## src/rtl/arb_pkg.sv

```systemverilog
// rtl/arb_pkg.sv - shared sizes and FSM state encoding for the 8-way arbiter
package arb_pkg;
  localparam int N_REQ = 8;
  localparam int IDX_W = 3;

  typedef enum logic {
    ST_IDLE = 1'b0,
    ST_BUSY = 1'b1
  } state_t;
endpackage

```

## src/rtl/prio_enc8.sv

```systemverilog
// rtl/prio_enc8.sv - combinational 8->3 priority encoder, highest set index wins
module prio_enc8
  import arb_pkg::*;
(
  input  logic [N_REQ-1:0] vec,
  output logic [IDX_W-1:0] idx,
  output logic             any
);

  always_comb begin
    idx = '0;
    for (int i = 0; i < N_REQ; i++) begin
      if (vec[i]) idx = IDX_W'(i);
    end
  end

  assign any = |vec;

endmodule

```

## src/rtl/prio_arbiter8.sv

```systemverilog
// rtl/prio_arbiter8.sv - 8-requester arbiter: registered one-hot grant, hold,
// optional round-robin and a hold-time limit that forces release under contention
module prio_arbiter8
  import arb_pkg::*;
#(
  parameter int MAX_HOLD = 16
) (
  input  logic             clk,
  input  logic             rst_n,
  input  logic             rr_en,
  input  logic [N_REQ-1:0] req,
  output logic [N_REQ-1:0] gnt,
  output logic [IDX_W-1:0] gnt_idx,
  output logic             gnt_vld,
  output logic             preempt
);

  localparam int HOLD_W = (MAX_HOLD > 1) ? $clog2(MAX_HOLD) : 1;
  localparam logic [HOLD_W-1:0] HOLD_LAST = HOLD_W'((MAX_HOLD > 0) ? MAX_HOLD - 1 : 0);
  localparam bit HOLD_EN = (MAX_HOLD != 0);

  state_t            state;
  logic [IDX_W-1:0]  last_owner;
  logic [N_REQ-1:0]  pmask;
  logic [HOLD_W-1:0] hold_cnt;

  logic [N_REQ-1:0]  eff;
  logic [N_REQ-1:0]  lo;
  logic [IDX_W-1:0]  idx_lo;
  logic [IDX_W-1:0]  idx_all;
  logic              any_lo;
  logic              any_all;
  logic [IDX_W-1:0]  win_idx;
  logic              hold_last;
  logic              contention;

  assign eff = req & ~pmask;
  // Round-robin looks first below the previous owner, then wraps to the top.
  assign lo  = eff & ((N_REQ'(1) << last_owner) - N_REQ'(1));

  prio_enc8 u_enc_lo (
    .vec (lo),
    .idx (idx_lo),
    .any (any_lo)
  );

  prio_enc8 u_enc_all (
    .vec (eff),
    .idx (idx_all),
    .any (any_all)
  );

  assign win_idx    = (rr_en && any_lo) ? idx_lo : idx_all;
  assign hold_last  = (hold_cnt == HOLD_LAST);
  assign contention = |(req & ~gnt);

  always_ff @(posedge clk or negedge rst_n) begin
    if (!rst_n) begin
      state      <= ST_IDLE;
      gnt        <= '0;
      gnt_idx    <= '0;
      gnt_vld    <= 1'b0;
      preempt    <= 1'b0;
      last_owner <= '0;
      hold_cnt   <= '0;
      pmask      <= '0;
    end else begin
      preempt <= 1'b0;
      case (state)
        ST_IDLE: begin
          pmask <= '0;
          if (any_all) begin
            state    <= ST_BUSY;
            gnt      <= N_REQ'(1) << win_idx;
            gnt_idx  <= win_idx;
            gnt_vld  <= 1'b1;
            hold_cnt <= '0;
          end else begin
            gnt     <= '0;
            gnt_idx <= '0;
            gnt_vld <= 1'b0;
          end
        end
        ST_BUSY: begin
          if (!req[gnt_idx]) begin
            state      <= ST_IDLE;
            gnt        <= '0;
            gnt_idx    <= '0;
            gnt_vld    <= 1'b0;
            last_owner <= gnt_idx;
          end else if (HOLD_EN && hold_last && contention) begin
            state      <= ST_IDLE;
            gnt        <= '0;
            gnt_idx    <= '0;
            gnt_vld    <= 1'b0;
            preempt    <= 1'b1;
            last_owner <= gnt_idx;
            pmask      <= gnt;
          end else if (!hold_last) begin
            hold_cnt <= hold_cnt + HOLD_W'(1);
          end
        end
        default: state <= ST_IDLE;
      endcase
    end
  end

endmodule

```

## config.mk

```make
export PLATFORM = asap7
export DESIGN_NAME = prio_arbiter8
export DESIGN_NICKNAME = d
export VERILOG_FILES = /design/src/rtl/arb_pkg.sv /design/src/rtl/prio_enc8.sv /design/src/rtl/prio_arbiter8.sv
export SDC_FILE = /design/constraint.sdc
export NUM_CORES = 1
export LEC_CHECK = 0
export BUFFER_PORTS_ARGS = -buffer_cell BUFx4_ASAP7_75t_R
export CELL_PAD_IN_SITES_DETAIL_PLACEMENT = 0
export CELL_PAD_IN_SITES_GLOBAL_PLACEMENT = 1
export CORE_ASPECT_RATIO = 0.75
export CORE_MARGIN = 1.5
export CORE_UTILIZATION = 47
export CORNER = BC
export DETAILED_ROUTE_END_ITERATION = 8
export PLACE_DENSITY = 0.91
export SETUP_SLACK_MARGIN = 15.0
export SKIP_CTS_REPAIR_TIMING = 1
export SLEW_MARGIN = 40
export SYNTH_ARGS = -nofsm -noshare
export SYNTH_HDL_FRONTEND = slang
export SYNTH_SLANG_ARGS = --single-unit
```

## constraint.sdc

```tcl
# times in ps, capacitances in fF
create_clock -name clk -period 240 [get_ports clk]
set_clock_uncertainty 10 [all_clocks]
set_input_delay 36 -clock clk [delete_from_list [all_inputs] [get_ports clk]]
set_output_delay 36 -clock clk [all_outputs]
set_load 2 [all_outputs]
```

# ---- Word-level counts from Yosys, hierarchy flattened
# Cells that the tools add are included.
dict set report op_classes {
  n_mux 45
  bitwise 6
  n_lt_le_gt_ge 1
  shifts 2
  eq_ne 8
  n_addsub 2
  reduce_logical 8
}
# op count
set op_table {}
lappend op_table {{3-bit 2-to-1 mux} 14}
lappend op_table {{8-bit 2-to-1 mux} 5}
lappend op_table {{8-bit one-hot mux with 2 select lines} 2}
lappend op_table {{8-bit bitwise AND} 3}
lappend op_table {{8-bit OR reduction} 3}
lappend op_table {{4-bit 2-to-1 mux} 4}
lappend op_table {{8-bit inverter} 2}
lappend op_table {{1-bit by 3-bit << shifter with 8-bit output, first input constant} 2}
lappend op_table {{1-bit 2-to-1 mux} 11}
lappend op_table {{2-bit 2-to-1 mux} 4}
lappend op_table {{4-bit one-hot mux with 2 select lines} 1}
lappend op_table {{8-bit by 1-bit subtractor with 8-bit output, second input constant} 1}
lappend op_table {{2-bit by 1-bit inequality test with 1-bit output, second input constant} 3}
lappend op_table {{2-bit inequality test, second input constant} 3}
lappend op_table {{3-bit one-hot mux with 2 select lines} 1}
lappend op_table {{4-bit by 1-bit adder with 4-bit output, second input constant} 1}
lappend op_table {{4-bit equality test, second input constant} 1}
lappend op_table {{3-bit by 4-bit < comparator with 1-bit output, second input constant} 1}
lappend op_table {{1-bit one-hot mux with 2 select lines} 2}
lappend op_table {{2-bit AND reduction} 2}
lappend op_table {{4-bit AND reduction} 1}
lappend op_table {{1-bit binary-select mux with 3-bit select} 1}
lappend op_table {{3-bit by 2-bit inequality test with 1-bit output, second input constant} 1}
lappend op_table {{1-bit logical AND} 2}
lappend op_table {{1-bit inverter} 1}
dict set report totals {
  output_inout_bits 13
  inputBits 11
  word_cells 80
  register_bits 29
}

# ---- Longest topological paths before layout
dict set report logic_depth {
  ltp_word 14
  ltp_mapped 8
  ltp_nobuf 6
}

# ---- Hierarchy
# From an unflattened synthesis, not the netlist that was laid out.
dict set report hier_totals {
  cells_unflattened 220
  hier_area_um2 29.889
}
# module area_each_um2 n_inst cells_per_inst seq_area_each_um2
set by_module_without_submodules {}
lappend by_module_without_submodules {prio_arbiter8 28.052 1 200 10.993}
lappend by_module_without_submodules {prio_enc8 0.919 2 10 0.000}

# ---- Worst setup path before layout
# OpenSTA, ideal clock, no wires.
dict set report synth_path {
  path_type {register to register}
  start {reg gnt_idx[1]}
  end {reg pmask[1]}
  path_stages_with_launch 9
  n_path_buf 2
  setup_ps 15.7
  synth_period_minus_slack_ps 208.6
  t_arrival_ps 182.9
  required_ps 214.3
  setup_slack_ps 31.4
  cell_sequence {DFFASRHQNx1 -> BUFx6f -> AND2x4 -> AO21x1 -> AOI211x1 -> OR3x2 -> OR2x2 -> BUFx6f -> OAI22x1}
}
dict set report synth_between {
  elab_chain_cells 4
}
# element line_no
set synth_lines {}
lappend synth_lines {{from (decl)} prio_arbiter8.sv:13} ;# output logic [IDX_W-1:0] gnt_idx,
lappend synth_lines {{from (signal assigned)} prio_arbiter8.sv:75} ;# gnt_idx <= win_idx;
lappend synth_lines {{1-bit binary-select mux with 3-bit select} prio_arbiter8.sv:85} ;# if (!req[gnt_idx]) begin
lappend synth_lines {{1-bit 2-to-1 mux (implied by the code)} prio_arbiter8.sv:85}
lappend synth_lines {{2-bit by 1-bit inequality test with 1-bit output (no source line)} --}
lappend synth_lines {{2-bit AND reduction (no source line)} --}
lappend synth_lines {{to (signal assigned)} prio_arbiter8.sv:98} ;# pmask <= gnt;
lappend synth_lines {{to (decl)} prio_arbiter8.sv:24} ;# logic [N_REQ-1:0] pmask;
# Every way passes these cells. The select of a mux whose other input is x is not followed.
# A chain may end at the register's enable or synchronous reset.

# ---- Worst setup path in the final report
dict set report layout_path {
  start {reg gnt_idx[1]}
  end {reg hold_cnt[1]}
}
dict set report layout_between {
  elab_chain_cells 4
}
# element line_no
set layout_lines {}
lappend layout_lines {{1-bit binary-select mux with 3-bit select} prio_arbiter8.sv:85}
lappend layout_lines {{1-bit 2-to-1 mux (implied by the code)} prio_arbiter8.sv:85}
lappend layout_lines {{2-bit by 1-bit inequality test with 1-bit output (no source line)} --}
lappend layout_lines {{4-bit AND reduction (no source line)} --}
lappend layout_lines {{to (signal assigned)} prio_arbiter8.sv:100} ;# hold_cnt <= hold_cnt + HOLD_W'(1);
lappend layout_lines {{to (decl)} prio_arbiter8.sv:25} ;# logic [HOLD_W-1:0] hold_cnt;
# Every way passes these cells. The select of a mux whose other input is x is not followed.

==> PnR_summary.wiki <==
{| class="wikitable"
! Metric !! Value
|-
| 1st-iter DRT viols || 29
|-
| CTS tree || built
|-
| Number of buffers and inverters on the critical path || 1
|-
| Total overflow reported by the global router || 0
|-
| Proportion of total power due to net switching || a little over two fifths
|-
| Setup violators final || 0
|-
| Wire length of the first global-routing pass || 841 um
|-
| Die area || 107 um2
|-
| Yosys warning count || 1
|-
| Number of routed nets with antenna violations || 0
|-
| Gate family responsible for the most delay along the worst path || compound AO/OA/AOI/OAI gates
|-
| HP Class || in2async
|-
| Standard cell core area || 52.3 um2
|-
| Sequential cell fraction of total power || 28.5%
|-
| Series of cell instances along the critical path || BUFx3 -> OR2x2 -> OA211x2 -> AOI211x1 -> OR4x2 -> AND2x4 -> AO221x2
|-
| Longest Clk Path Bufs || 2
|-
| Syn-to-layout area delta || 22.3%
|-
| Logic pwr share || 55.5%
|-
| Final standard cell count with taps included and fillers excluded || roughly 280
|-
| Master cell of the clock root buffer || BUFx2_ASAP7_75t_R
|-
| All-Layer GR Usage || 6.05%
|-
| Share of the synthesized area in the top cell type || roughly 43%
|-
| Post-DR wirelength/cell || 1.92 um
|-
| Num Clock Sinks || 29
|-
| Signal arrival time at the worst endpoint || 234 ps
|-
| Proportion of power drawn by the clock network || 16.1%
|-
| Synthesized flop and latch total || 29
|-
| Via-per-instance ratio || a little under 7
|-
| Via count || 1921
|-
| Post-route clock period utilization || between 90 and 100%
|-
| Slew of the pin with the lowest slew margin || 57.8 ps
|-
| Leading cell types by count after synthesis || DFFASRHQNx1_ASAP7_75t_R, INVx1_ASAP7_75t_R, NAND2x1_ASAP7_75t_R, AO21x1_ASAP7_75t_R, AO32x1_ASAP7_75t_R
|-
| CP Class || reg2reg
|-
| Die extent in x || around 11 um
|-
| Kind of end point of the critical path || flip-flop
|-
| Cell internal power dissipation || about 0.00055 W
|-
| Biggest area consumer among synthesized cells || DFFASRHQNx1_ASAP7_75t_R
|-
| Maximum number of pins on one net before global-route repair || 30
|-
| Max-cap viol count || 0
|-
| Source-to-sink clock delay at the later pin of the worst-skew pair || between 30 and 40 ps
|-
| Max stage delay cell, worst path || DFFASRHQNx1_ASAP7_75t_R
|-
| Number of buffers created by CTS || 5
|-
| Area of the mapped netlist || 25.4 um2
|-
| Flip-flop cell with the highest count after synthesis || DFFASRHQNx1_ASAP7_75t_R
|-
| Net Sw Power || 0.000396 W
|-
| Pins over their slew limit || 0
|-
| Number of global-route vias before repair || ~1700
|-
| Post-detailed-routing wire length || 534 um
|-
| Max transition margin || 81.9%
|-
| Combinational family with the most area after synthesis || compound AO/OA/AOI/OAI gates
|-
| Most repeated cell in the gate-level netlist after synthesis || DFFASRHQNx1_ASAP7_75t_R
|-
| Register clock-pin slew on the reported worst setup and hold paths || 21 ps
|-
| Synthesized area divided by synthesized cell count || about 0.14 um2
|-
| Fraction of registers with async set or reset after synthesis || 100%
|-
| Post-synthesis xor/xnor area fraction || 0%
|-
| Share of synthesized cell area in full adder, half adder and majority cells || 0%
|-
| Maximum fanout count along the critical path || 8
|-
| Total Negative Setup Slacks || 0 ps
|-
| Top-Level Pins || 24
|-
| Complex-gate fraction of the synthesized area || a little under a third
|-
| Ratio of cells with drive above 1 in the final layout || 33.6%
|-
| Max H-tree Level || 2
|-
| CP Launch Type || flip-flop
|-
| Number of buffers inserted by port buffering || 23
|-
| Die Y-Extent || 9.36 um
|-
| Fmax || approximately 4.5 GHz
|-
| # nets final || 242
|-
| Placed insts || about 270
|-
| Starting Density || 48.5%
|-
| Area contributors post-synth || DFFASRHQNx1_ASAP7_75t_R, OAI22x1_ASAP7_75t_R, AO32x1_ASAP7_75t_R
|-
| Pwr Density || 30700 nW/um2
|-
| Cells after Synth || 176
|-
| Unrepaired setup endpoints after global routing || false
|-
| Detailed-routing iteration count for the pre-antenna-repair pass || 3
|-
| Largest stage delay, worst path || 41 ps
|-
| Gp weighted congestion || 0.516
|-
| Result of the run || finished clean
|-
| Number of distinct standard cells referenced by the synthesized netlist || 35
|-
| Estimated wirelength of the detail-placed design || 423 um
|-
| Area share of and/or/nand/nor cells after synthesis || 16.7%
|-
| Data required time of the worst path || 254 ps
|-
| Diodes inserted || 0
|-
| Worst voltage drop across the vdd grid || 10100 uV
|-
| Placement Rows || 23
|-
| Final-report hold violation count || 0
|-
| Sequential area share after synthesis || 43.4%
|-
| Drc violations || 0
|-
| Leak Pwr || 14.7 nW
|-
| Clock period minus worst slack || 221 ps
|}
[cell families after synthesis]
kind of cell / count (synthesis)
AND/OR/NAND/NOR: 44
other: 1
AO/OA/AOI/OAI: 64
flip-flops: 29
buffers and inverters: 38
[stage by stage]
| step | total power, W | hold WS (ps) | setup slack (ps) | utilization (%) | cell area [um2] |
|---|---|---|---|---|---|
| floorplan | 0.000697 | 9.10 | 31.4 | - | 26.6 |
| global placement | 0.000777 | 28.2 | 18.1 | 56.7 | 29.6 |
| detailed placement | 0.000782 | 28.8 | 14.1 | 56.7 | 29.6 |
| CTS | 0.000931 | -3.73 | 11.3 | 58.4 | 30.5 |
| global route | 0.000983 | 5.43 | 15.3 | 59.3 | 31.0 |
| finish | 0.000951 | 5.93 | 19.2 | 59.3 | 31.0 |
[sequential cells by signal, indices dropped and copies added, names as in the netlist]
register    count
pmask           8
preempt         1
last_owner      3
state           1
hold_cnt        4
gnt_idx         3
gnt             8
gnt_vld         1
[metal layers]
metal  up-vias  routed length, um  track usage [%]  part of all wire (%)
M3         140                244             11.1                    46
M2        1053                212             14.4                    40
M1         706                  -                -                     -
M6           0                  0                0                     0
M7           -                  0                0                     0
M4          22                 62             2.49                    12
M5           0                 13             1.60                   2.4
[final timing paths]
check                      slack [ps]           to  depth (start not counted)        from
setup reg to reg                   19  hold_cnt[1]                          7  gnt_idx[1]
hold reg to reg                    29     pmask[6]                          1    pmask[6]
hold / removal                      6  hold_cnt[0]                          2       rst_n
max in group asynchronous         196       gnt[6]                          2       rst_n
min in group clk                   27       gnt[1]                          3       rr_en
setup / recovery                   19  hold_cnt[1]                          7  gnt_idx[1]
[worst register-to-register path: stages (launching register included)]
cell	delay (ps)
DFFASRHQNx1_ASAP7_75t_R	41
BUFx3_ASAP7_75t_R	22
OR2x2_ASAP7_75t_R	19
OA211x2_ASAP7_75t_R	25
AOI211x1_ASAP7_75t_R	23
OR4x2_ASAP7_75t_R	27
AND2x4_ASAP7_75t_R	17
AO221x2_ASAP7_75t_R	23
[power groups by stage]
stage,Clock [W],Combinational (W),Sequential [W]
after floorplan,0,0.000444,0.000253
after global placement,0,0.000485,0.000293
after detailed placement,0,0.000488,0.000294
after CTS,0.000154,0.000489,0.000289
after global routing,0.000160,0.000550,0.000273
final,0.000153,0.000528,0.000271
[placed cells by master (no fill, tap or decap), drive strengths merged, types with 5 or more instances in the layout]
cell type / count
TIEHI: 29
OR2: 6
INV: 29
AO221: 5
OAI22: 8
AND2: 8
OA21: 9
DFFASRHQN: 29
AO32: 10
NOR2: 6
AO21: 10
NAND2: 13
AO22: 6
BUF: 37
[layout make-up]
type	count	area (um2)
Timing Repair Buffer	29	2.97
Fill cell	282	21.3
Tie cell	29	1.27
Tap cell	46	1.34
Sequential cell	29	11.0
Clock buffer	8	0.904
Multi-Input combinational cell	108	12.2
Inverter	29	1.33
Power figures use the tool's default switching activity.
